## config.mk

```make
export PLATFORM = asap7
export DESIGN_NAME = ball_ctl
export DESIGN_NICKNAME = d
export VERILOG_FILES = /design/src/rtl/pong_defs.sv /design/src/rtl/frame_tick.sv /design/src/rtl/ball_ctl.sv
export SDC_FILE = /design/constraint.sdc
export NUM_CORES = 1
export LEC_CHECK = 0
export BUFFER_PORTS_ARGS = -buffer_cell BUFx2_ASAP7_75t_R
export CAP_MARGIN = 40
export CORE_ASPECT_RATIO = 0.7
export CORE_MARGIN = 1.5
export CORE_UTILIZATION = 30
export CORNER = BC
export DETAILED_ROUTE_END_ITERATION = 10
export GPL_TIMING_DRIVEN = 0
export SETUP_SLACK_MARGIN = 5.0
export SYNTH_ARGS = -nofsm -noshare
export SYNTH_HDL_FRONTEND = slang
export SYNTH_HIERARCHICAL = 1
export SYNTH_MINIMUM_KEEP_SIZE = 0
export SYNTH_SLANG_ARGS = --single-unit
```

## constraint.sdc

```tcl
# times in ps, capacitances in fF
create_clock -name pclk -period 1030 [get_ports pclk]
set_input_delay 51.5 -clock pclk [delete_from_list [all_inputs] [get_ports pclk]]
set_output_delay 51.5 -clock pclk [all_outputs]
set_load 3 [all_outputs]
```

## src/rtl/pong_defs.sv

```systemverilog
// Shared playfield geometry for the pong game logic and the screen renderer.
// The limits are derived here so that both sides always agree on where the
// ball is allowed to travel.
package pong_defs;

  localparam int SCREEN_W       = 1024;
  localparam int SCREEN_H       = 768;
  localparam int PALETTE_LENGTH = 100;  // half-length of a paddle
  localparam int PALETTE_WIDTH  = 10;
  localparam int BALL_SIZE      = 3;

  localparam int X_MIN    = PALETTE_WIDTH + BALL_SIZE;             // 13
  localparam int X_MAX    = SCREEN_W - PALETTE_WIDTH - BALL_SIZE;  // 1011
  localparam int Y_MIN    = BALL_SIZE;                             // 3
  localparam int Y_MAX    = SCREEN_H - 1 - BALL_SIZE;              // 764
  localparam int X_CENTRE = SCREEN_W / 2;                          // 512
  localparam int Y_CENTRE = SCREEN_H / 2;                          // 384

  // Vertical distance from paddle centre at which the ball still touches it.
  localparam logic [11:0] HIT_REACH_W = 12'(PALETTE_LENGTH + BALL_SIZE);

  typedef logic [10:0] coord_t;

  // Ball overlaps the paddle vertically. Widened to 12 bits and written with
  // additions only, so a paddle near row 0 can never wrap into a false miss.
  function automatic logic paddle_hit(input coord_t ball_y, input coord_t pad_y);
    logic [11:0] by;
    logic [11:0] py;
    by = {1'b0, ball_y};
    py = {1'b0, pad_y};
    return ((by + HIT_REACH_W) > py) && (by < (py + HIT_REACH_W));
  endfunction

endpackage

```

## src/rtl/frame_tick.sv

```systemverilog
// Rising-edge detector on vertical sync. The tick is combinational so that the
// consumer acts on the very edge at which vsync is first sampled high.
module frame_tick (
  input  logic pclk,
  input  logic rst,
  input  logic vsync_in,
  output logic tick
);

  logic vsync_q_r;

  // Remember the previous vsync sample.
  always_ff @(posedge pclk or posedge rst) begin
    if (rst) begin
      vsync_q_r <= 1'b0;
    end else begin
      vsync_q_r <= vsync_in;
    end
  end

  assign tick = vsync_in & ~vsync_q_r;

endmodule

```

## src/rtl/ball_ctl.sv

```systemverilog
// Pong game engine: once per frame moves the ball, bounces it off the walls
// and paddles, detects misses, keeps score and ends the game at WIN_SCORE.
module ball_ctl
  import pong_defs::*;
#(
  parameter int unsigned STEP         = 2,
  parameter int unsigned SERVE_FRAMES = 60,
  parameter int unsigned WIN_SCORE    = 9
) (
  input  logic        pclk,
  input  logic        rst,
  input  logic        vsync_in,
  input  logic        start,
  input  logic [10:0] left_palette_pos,
  input  logic [10:0] right_palette_pos,
  output logic [10:0] ball_xpos,
  output logic [10:0] ball_ypos,
  output logic [3:0]  score_left,
  output logic [3:0]  score_right,
  output logic        point_left,
  output logic        point_right,
  output logic        game_over
);

  typedef enum logic [2:0] {
    ST_IDLE      = 3'd0,
    ST_SERVE     = 3'd1,
    ST_PLAY      = 3'd2,
    ST_POINT     = 3'd3,
    ST_GAME_OVER = 3'd4
  } state_t;

  localparam int CNT_W = (SERVE_FRAMES > 1) ? $clog2(SERVE_FRAMES) : 1;
  localparam logic [CNT_W-1:0] SERVE_LAST = CNT_W'(SERVE_FRAMES - 1);
  localparam logic [CNT_W-1:0] CNT_ONE    = CNT_W'(1);

  localparam logic [11:0] STEP_W  = 12'(STEP);
  localparam logic [11:0] X_MIN_W = 12'(X_MIN);
  localparam logic [11:0] X_MAX_W = 12'(X_MAX);
  localparam logic [11:0] Y_MIN_W = 12'(Y_MIN);
  localparam logic [11:0] Y_MAX_W = 12'(Y_MAX);
  localparam logic [10:0] X_MIN_C = 11'(X_MIN);
  localparam logic [10:0] X_MAX_C = 11'(X_MAX);
  localparam logic [10:0] Y_MIN_C = 11'(Y_MIN);
  localparam logic [10:0] Y_MAX_C = 11'(Y_MAX);
  localparam logic [10:0] X_CTR_C = 11'(X_CENTRE);
  localparam logic [10:0] Y_CTR_C = 11'(Y_CENTRE);
  localparam logic [3:0]  WIN_C   = 4'(WIN_SCORE);

  state_t           state_r;
  logic             dx_r;           // 1 = moving right
  logic             dy_r;           // 1 = moving down
  logic             left_scored_r;  // which side earned the pending point
  logic [CNT_W-1:0] cnt_r;

  logic             tick_s;
  logic [11:0]      x_wide_s;
  logic [11:0]      y_wide_s;
  logic [10:0]      nx_s;
  logic [10:0]      ny_s;
  logic             ndx_s;
  logic             ndy_s;
  logic             miss_s;

  frame_tick u_frame_tick (
    .pclk     (pclk),
    .rst      (rst),
    .vsync_in (vsync_in),
    .tick     (tick_s)
  );

  assign x_wide_s = {1'b0, ball_xpos};
  assign y_wide_s = {1'b0, ball_ypos};

  // Candidate vertical move: step, or clamp to the wall and reverse.
  always_comb begin
    ny_s  = ball_ypos;
    ndy_s = dy_r;
    if (dy_r) begin
      if ((y_wide_s + STEP_W) >= Y_MAX_W) begin
        ny_s  = Y_MAX_C;
        ndy_s = 1'b0;
      end else begin
        ny_s  = 11'(y_wide_s + STEP_W);
        ndy_s = 1'b1;
      end
    end else begin
      if (y_wide_s <= (Y_MIN_W + STEP_W)) begin
        ny_s  = Y_MIN_C;
        ndy_s = 1'b1;
      end else begin
        ny_s  = 11'(y_wide_s - STEP_W);
        ndy_s = 1'b0;
      end
    end
  end

  // Candidate horizontal move: step, paddle return, or miss at either edge.
  always_comb begin
    nx_s   = ball_xpos;
    ndx_s  = dx_r;
    miss_s = 1'b0;
    if (dx_r) begin
      if ((x_wide_s + STEP_W) >= X_MAX_W) begin
        if (paddle_hit(ball_ypos, right_palette_pos)) begin
          nx_s  = X_MAX_C;
          ndx_s = 1'b0;
        end else begin
          miss_s = 1'b1;
        end
      end else begin
        nx_s = 11'(x_wide_s + STEP_W);
      end
    end else begin
      if (x_wide_s <= (X_MIN_W + STEP_W)) begin
        if (paddle_hit(ball_ypos, left_palette_pos)) begin
          nx_s  = X_MIN_C;
          ndx_s = 1'b1;
        end else begin
          miss_s = 1'b1;
        end
      end else begin
        nx_s = 11'(x_wide_s - STEP_W);
      end
    end
  end

  // Game state machine with all outputs registered.
  always_ff @(posedge pclk or posedge rst) begin
    if (rst) begin
      state_r       <= ST_IDLE;
      dx_r          <= 1'b1;
      dy_r          <= 1'b1;
      left_scored_r <= 1'b0;
      cnt_r         <= '0;
      ball_xpos     <= X_CTR_C;
      ball_ypos     <= Y_CTR_C;
      score_left    <= 4'd0;
      score_right   <= 4'd0;
      point_left    <= 1'b0;
      point_right   <= 1'b0;
      game_over     <= 1'b0;
    end else begin
      point_left  <= 1'b0;
      point_right <= 1'b0;
      case (state_r)
        ST_IDLE: begin
          ball_xpos <= X_CTR_C;
          ball_ypos <= Y_CTR_C;
          if (start) begin
            state_r <= ST_SERVE;
            dx_r    <= 1'b1;
            dy_r    <= 1'b1;
            cnt_r   <= '0;
          end
        end
        ST_SERVE: begin
          ball_xpos <= X_CTR_C;
          ball_ypos <= Y_CTR_C;
          if (tick_s) begin
            if (cnt_r == SERVE_LAST) begin
              state_r <= ST_PLAY;
              cnt_r   <= '0;
            end else begin
              cnt_r <= cnt_r + CNT_ONE;
            end
          end
        end
        ST_PLAY: begin
          if (tick_s) begin
            if (miss_s) begin
              // Ball recentres in POINT, so this tick's Y move is dropped.
              state_r       <= ST_POINT;
              left_scored_r <= dx_r;
            end else begin
              ball_xpos <= nx_s;
              ball_ypos <= ny_s;
              dx_r      <= ndx_s;
              dy_r      <= ndy_s;
            end
          end
        end
        ST_POINT: begin
          ball_xpos <= X_CTR_C;
          ball_ypos <= Y_CTR_C;
          cnt_r     <= '0;
          if (left_scored_r) begin
            // Right conceded: serve toward the right.
            score_left <= score_left + 4'd1;
            point_left <= 1'b1;
            dx_r       <= 1'b1;
            if ((score_left + 4'd1) == WIN_C) begin
              state_r   <= ST_GAME_OVER;
              game_over <= 1'b1;
            end else begin
              state_r <= ST_SERVE;
            end
          end else begin
            score_right <= score_right + 4'd1;
            point_right <= 1'b1;
            dx_r        <= 1'b0;
            if ((score_right + 4'd1) == WIN_C) begin
              state_r   <= ST_GAME_OVER;
              game_over <= 1'b1;
            end else begin
              state_r <= ST_SERVE;
            end
          end
        end
        ST_GAME_OVER: begin
          ball_xpos <= X_CTR_C;
          ball_ypos <= Y_CTR_C;
          if (start) begin
            state_r     <= ST_SERVE;
            score_left  <= 4'd0;
            score_right <= 4'd0;
            game_over   <= 1'b0;
            cnt_r       <= '0;
          end
        end
        default: begin
          state_r <= ST_IDLE;
        end
      endcase
    end
  end

endmodule

```

==> results.sh <==
export IMPL_core_rowCount=51
export IMPL_drt_initial_drc_count=138
export IMPL_yosys_cell_types_count=43
export IMPL_reg2regPathDepth=16
export IMPL_final_common_cell="BUFx2"
export IMPL_area_growth_pct=11.57
export IMPL_outcome="complete, no violations"
export IMPL_cts_tree="built"
export IMPL_rr_endpoint="ball_xpos[3]"
export IMPL_pre_cts_ws_ps=627.9
export IMPL_skew_ps=3.563
export IMPL_fmax_ghz=2.436
export IMPL_grt_usage=0.06168
export IMPL_clk_latency_ps=45
export IMPL_initial_core_util=0.3034
export IMPL_dr_pass1_iters=4
export IMPL_grt_pass1_vias=5880
export IMPL_dieWidth_um=22.88
export IMPL_total_power_mw=0.5173
export IMPL_dp_hpwl_um=1638
export IMPL_setup_viol=0
export IMPL_period_share=0.3985
export IMPL_cp_max_fo=10
export IMPL_rrSetupSlack_ps=620
export IMPL_vias=6877
export IMPL_nets=829
export IMPL_critPathLaunchType="register"
export IMPL_rsz0062_at_grt="no"
export IMPL_synth_seq_cells=46
export IMPL_cts_setup_buffers=0
export IMPL_worst_ep_arrival_time_ps=444
export IMPL_die_area_sq_um=387.2
export IMPL_finalCriticalPeriod_ps=410.5
export IMPL_setup_ws_ps=619.5
export IMPL_drt_wl_total_um=2040
export IMPL_diodes=0
export IMPL_h_tree_depth=2
export IMPL_hold_class="input port to register"
export IMPL_grt_max_degree=16
export IMPL_cts_root_buf="BUFx4"
export IMPL_grt_pass1_wl_um=3134
export IMPL_worstSetupPathType="register to register"
export IMPL_hold_viol_final=0
export IMPL_cts_sinks=46
export IMPL_power_leakage_nw=57.01
export IMPL_wl_per_cell_um=2.254
export IMPL_endpoint="ball_xpos[3]"
export IMPL_gr_total_overflow=0
export IMPL_finalSetupTns_ps=0
export IMPL_report_final_slew_viol_count=0
export IMPL_cts_buffers=5
export IMPL_maxSlewHeadroom=0.7859
export IMPL_worstSetupEndpointType="register"
export IMPL_ir_worst_vdd_v=0.001214
export IMPL_syn_avg_cell_area_sq_um=0.1183
export IMPL_gp_congestion=0.5570
export IMPL_r2r_start="ball_ypos[0]"
export IMPL_power_density_nw_per_um2=5584
export IMPL_cts_resized=0
export IMPL_drtAntennaViolNets=0
export IMPL_syn_area_sq_um=83.03
export IMPL_io_buffer_count=45
export IMPL_fp_dieH_um=16.92
export IMPL_hold_buffers=1
export IMPL_routed_via_density=7.599
export IMPL_clock_path_buffers=2
export IMPL_holdWs_ps=3.674
export IMPL_synth_cells=702
export IMPL_yosysWarningCount=33
export IMPL_worstPathRequired_ps=1063
export IMPL_post_route_util=0.3386
export IMPL_tightest_slew_ps=68.52
export IMPL_ys_seq_area_frac=0.2100
export IMPL_layout_common_cells="BUFx2 (92), INVx1 (72), OA21x2 (53)"
export IMPL_drive_above_1_share=0.3960
export IMPL_ios=59
export IMPL_drv_cap=0
export IMPL_core_sq_um=273.6
export IMPL_setup_worst_path_start="ball_ypos[0]"
export IMPL_drc_errors=0
export IMPL_clk_pin_slew_ps=23
## area by class of cell
cell class              instances  area [sq um]
fillers                      1381         181.0
inverters                      73         3.208
multi-input cells             520         57.37
tie cells                      46         2.012
well taps                     102         2.974
flip-flops and latches         46         17.44
plain buffers                  61         4.928
clock inverters                 2        0.1750
repair buffers                 49         3.791
clock buffers                   6        0.7436
## kinds of logic (layout without fill, tap and decap cells)
logic type                 Yosys count  count (layout)  share of synthesized area
buffers and inverters              134             191                    0.09798
DFF                                 46              46                     0.2100
adders and majority gates            9               9                    0.01510
AOI/OAI and AO/OA                  211             211                     0.3025
other                                2              46                   0.001054
and+or+nand+nor                    254             254                     0.2845
xor gates and xnor gates            46              46                    0.08885
## worst max-delay path: stages, from the launching register on
cell,delay (ps)
DFFASRHQNx1,43
BUFx3,21
AND3x1,20
BUFx3,19
OAI21x1,17
NAND2x1,18
INVx2,11
FAx1,57
OR3x1,32
OA31x2,20
OR3x1,21
OA21x2,24
OA21x2,22
BUFx6f,17
BUFx6f,20
NAND2x1,9
OA21x2,17
## Yosys cell counts
| library cell | count | area [sq um] |
|---|---|---|
| FAx1 | 1 | 0.2041 |
| DFFASRHQNx1 | 46 | 17.44 |
| INVx1 | 72 | 3.149 |
| AOI21x1 | 18 | 2.100 |
| NOR2x1 | 23 | 2.012 |
| AO21x1 | 45 | 3.937 |
| OR4x1 | 17 | 1.735 |
| XNOR2x2 | 32 | 5.132 |
| BUFx4f | 1 | 0.1166 |
| AO211x2 | 4 | 0.9331 |
| AO22x1 | 1 | 0.1312 |
| AO22x2 | 1 | 0.1458 |
| OA31x2 | 5 | 1.094 |
| AO221x1 | 8 | 1.166 |
| AOI221x1 | 2 | 0.4082 |
| OA211x2 | 20 | 2.333 |
| BUFx3 | 10 | 0.8748 |
| OA221x2 | 1 | 0.2333 |
| AND4x1 | 13 | 1.327 |
| NAND3x1 | 3 | 0.4811 |
| INVx2 | 1 | 0.05832 |
| OA21x2 | 53 | 5.409 |
| OAI21x1 | 24 | 2.799 |
| BUFx6f | 4 | 0.5832 |
| AND2x4 | 1 | 0.1458 |
| BUFx2 | 46 | 3.353 |
| OR2x2 | 21 | 1.837 |
| AO31x2 | 1 | 0.2333 |
| OR5x1 | 2 | 0.2333 |
| OAI22x1 | 1 | 0.1458 |
| MAJx2 | 8 | 1.050 |
| AOI211x1 | 11 | 1.925 |
| AND3x1 | 40 | 3.499 |
| AND2x2 | 29 | 2.537 |
| NOR3x1 | 5 | 0.8019 |
| AO32x1 | 7 | 0.8165 |
| AND5x1 | 9 | 1.050 |
| TIEHIx1 | 2 | 0.08748 |
| OA22x2 | 8 | 1.166 |
| XOR2x2 | 14 | 2.245 |
| OA33x2 | 1 | 0.1458 |
| NAND2x1 | 40 | 3.499 |
| OR3x1 | 51 | 4.461 |
## worst min-delay path by stage
| stage | start | end | depth (start not counted) |
|---|---|---|---|
| final | vsync_in | u_frame_tick/vsync_q_r | 1 |
| after detailed placement | game_over | game_over | 1 |
| after floorplan | game_over | game_over | 1 |
| after global routing | vsync_in | u_frame_tick/vsync_q_r | 1 |
| after CTS | vsync_in | u_frame_tick/vsync_q_r | 1 |
| after global placement | game_over | game_over | 1 |
## flip-flops by register name (all words and copies together), names as in the netlist
| name | count |
|---|---|
| left_scored_r | 1 |
| point_right | 1 |
| score_right | 4 |
| game_over | 1 |
| state_r | 3 |
| ball_ypos | 11 |
| u_frame_tick/vsync_q_r | 1 |
| score_left | 4 |
| dx_r | 1 |
| point_left | 1 |
| dy_r | 1 |
| ball_xpos | 11 |
| cnt_r | 6 |
## power by group
group | internal [mW] | switching (mW)
Combinational | 0.181 | 0.205
Clock | 0.0196 | 0.0250
Sequential | 0.0750 | 0.0111
## metrics by stage
stage | instance area, sq um | std cells
3_5_place_dp | 91.65 | 896
6_report | 92.64 | 905
3_3_place_gp | 91.21 | 893
5_1_grt | 92.64 | 905
2_1_floorplan | 84.96 | 746
4_1_cts | 92.64 | 905
## metal layers
layer | up-vias | share of wire | global-route usage | routed length, um
M6 | 0 | 0 | 0 | 0
M5 | 0 | 0.022 | 0.008295 | 44
M1 | 2623 | - | - | -
M2 | 3820 | 0.47 | 0.1696 | 959
M7 | - | 0 | 0 | 0
M4 | 47 | 0.093 | 0.01697 | 189
M3 | 387 | 0.42 | 0.1055 | 848
(Power assumes the default switching activity.)
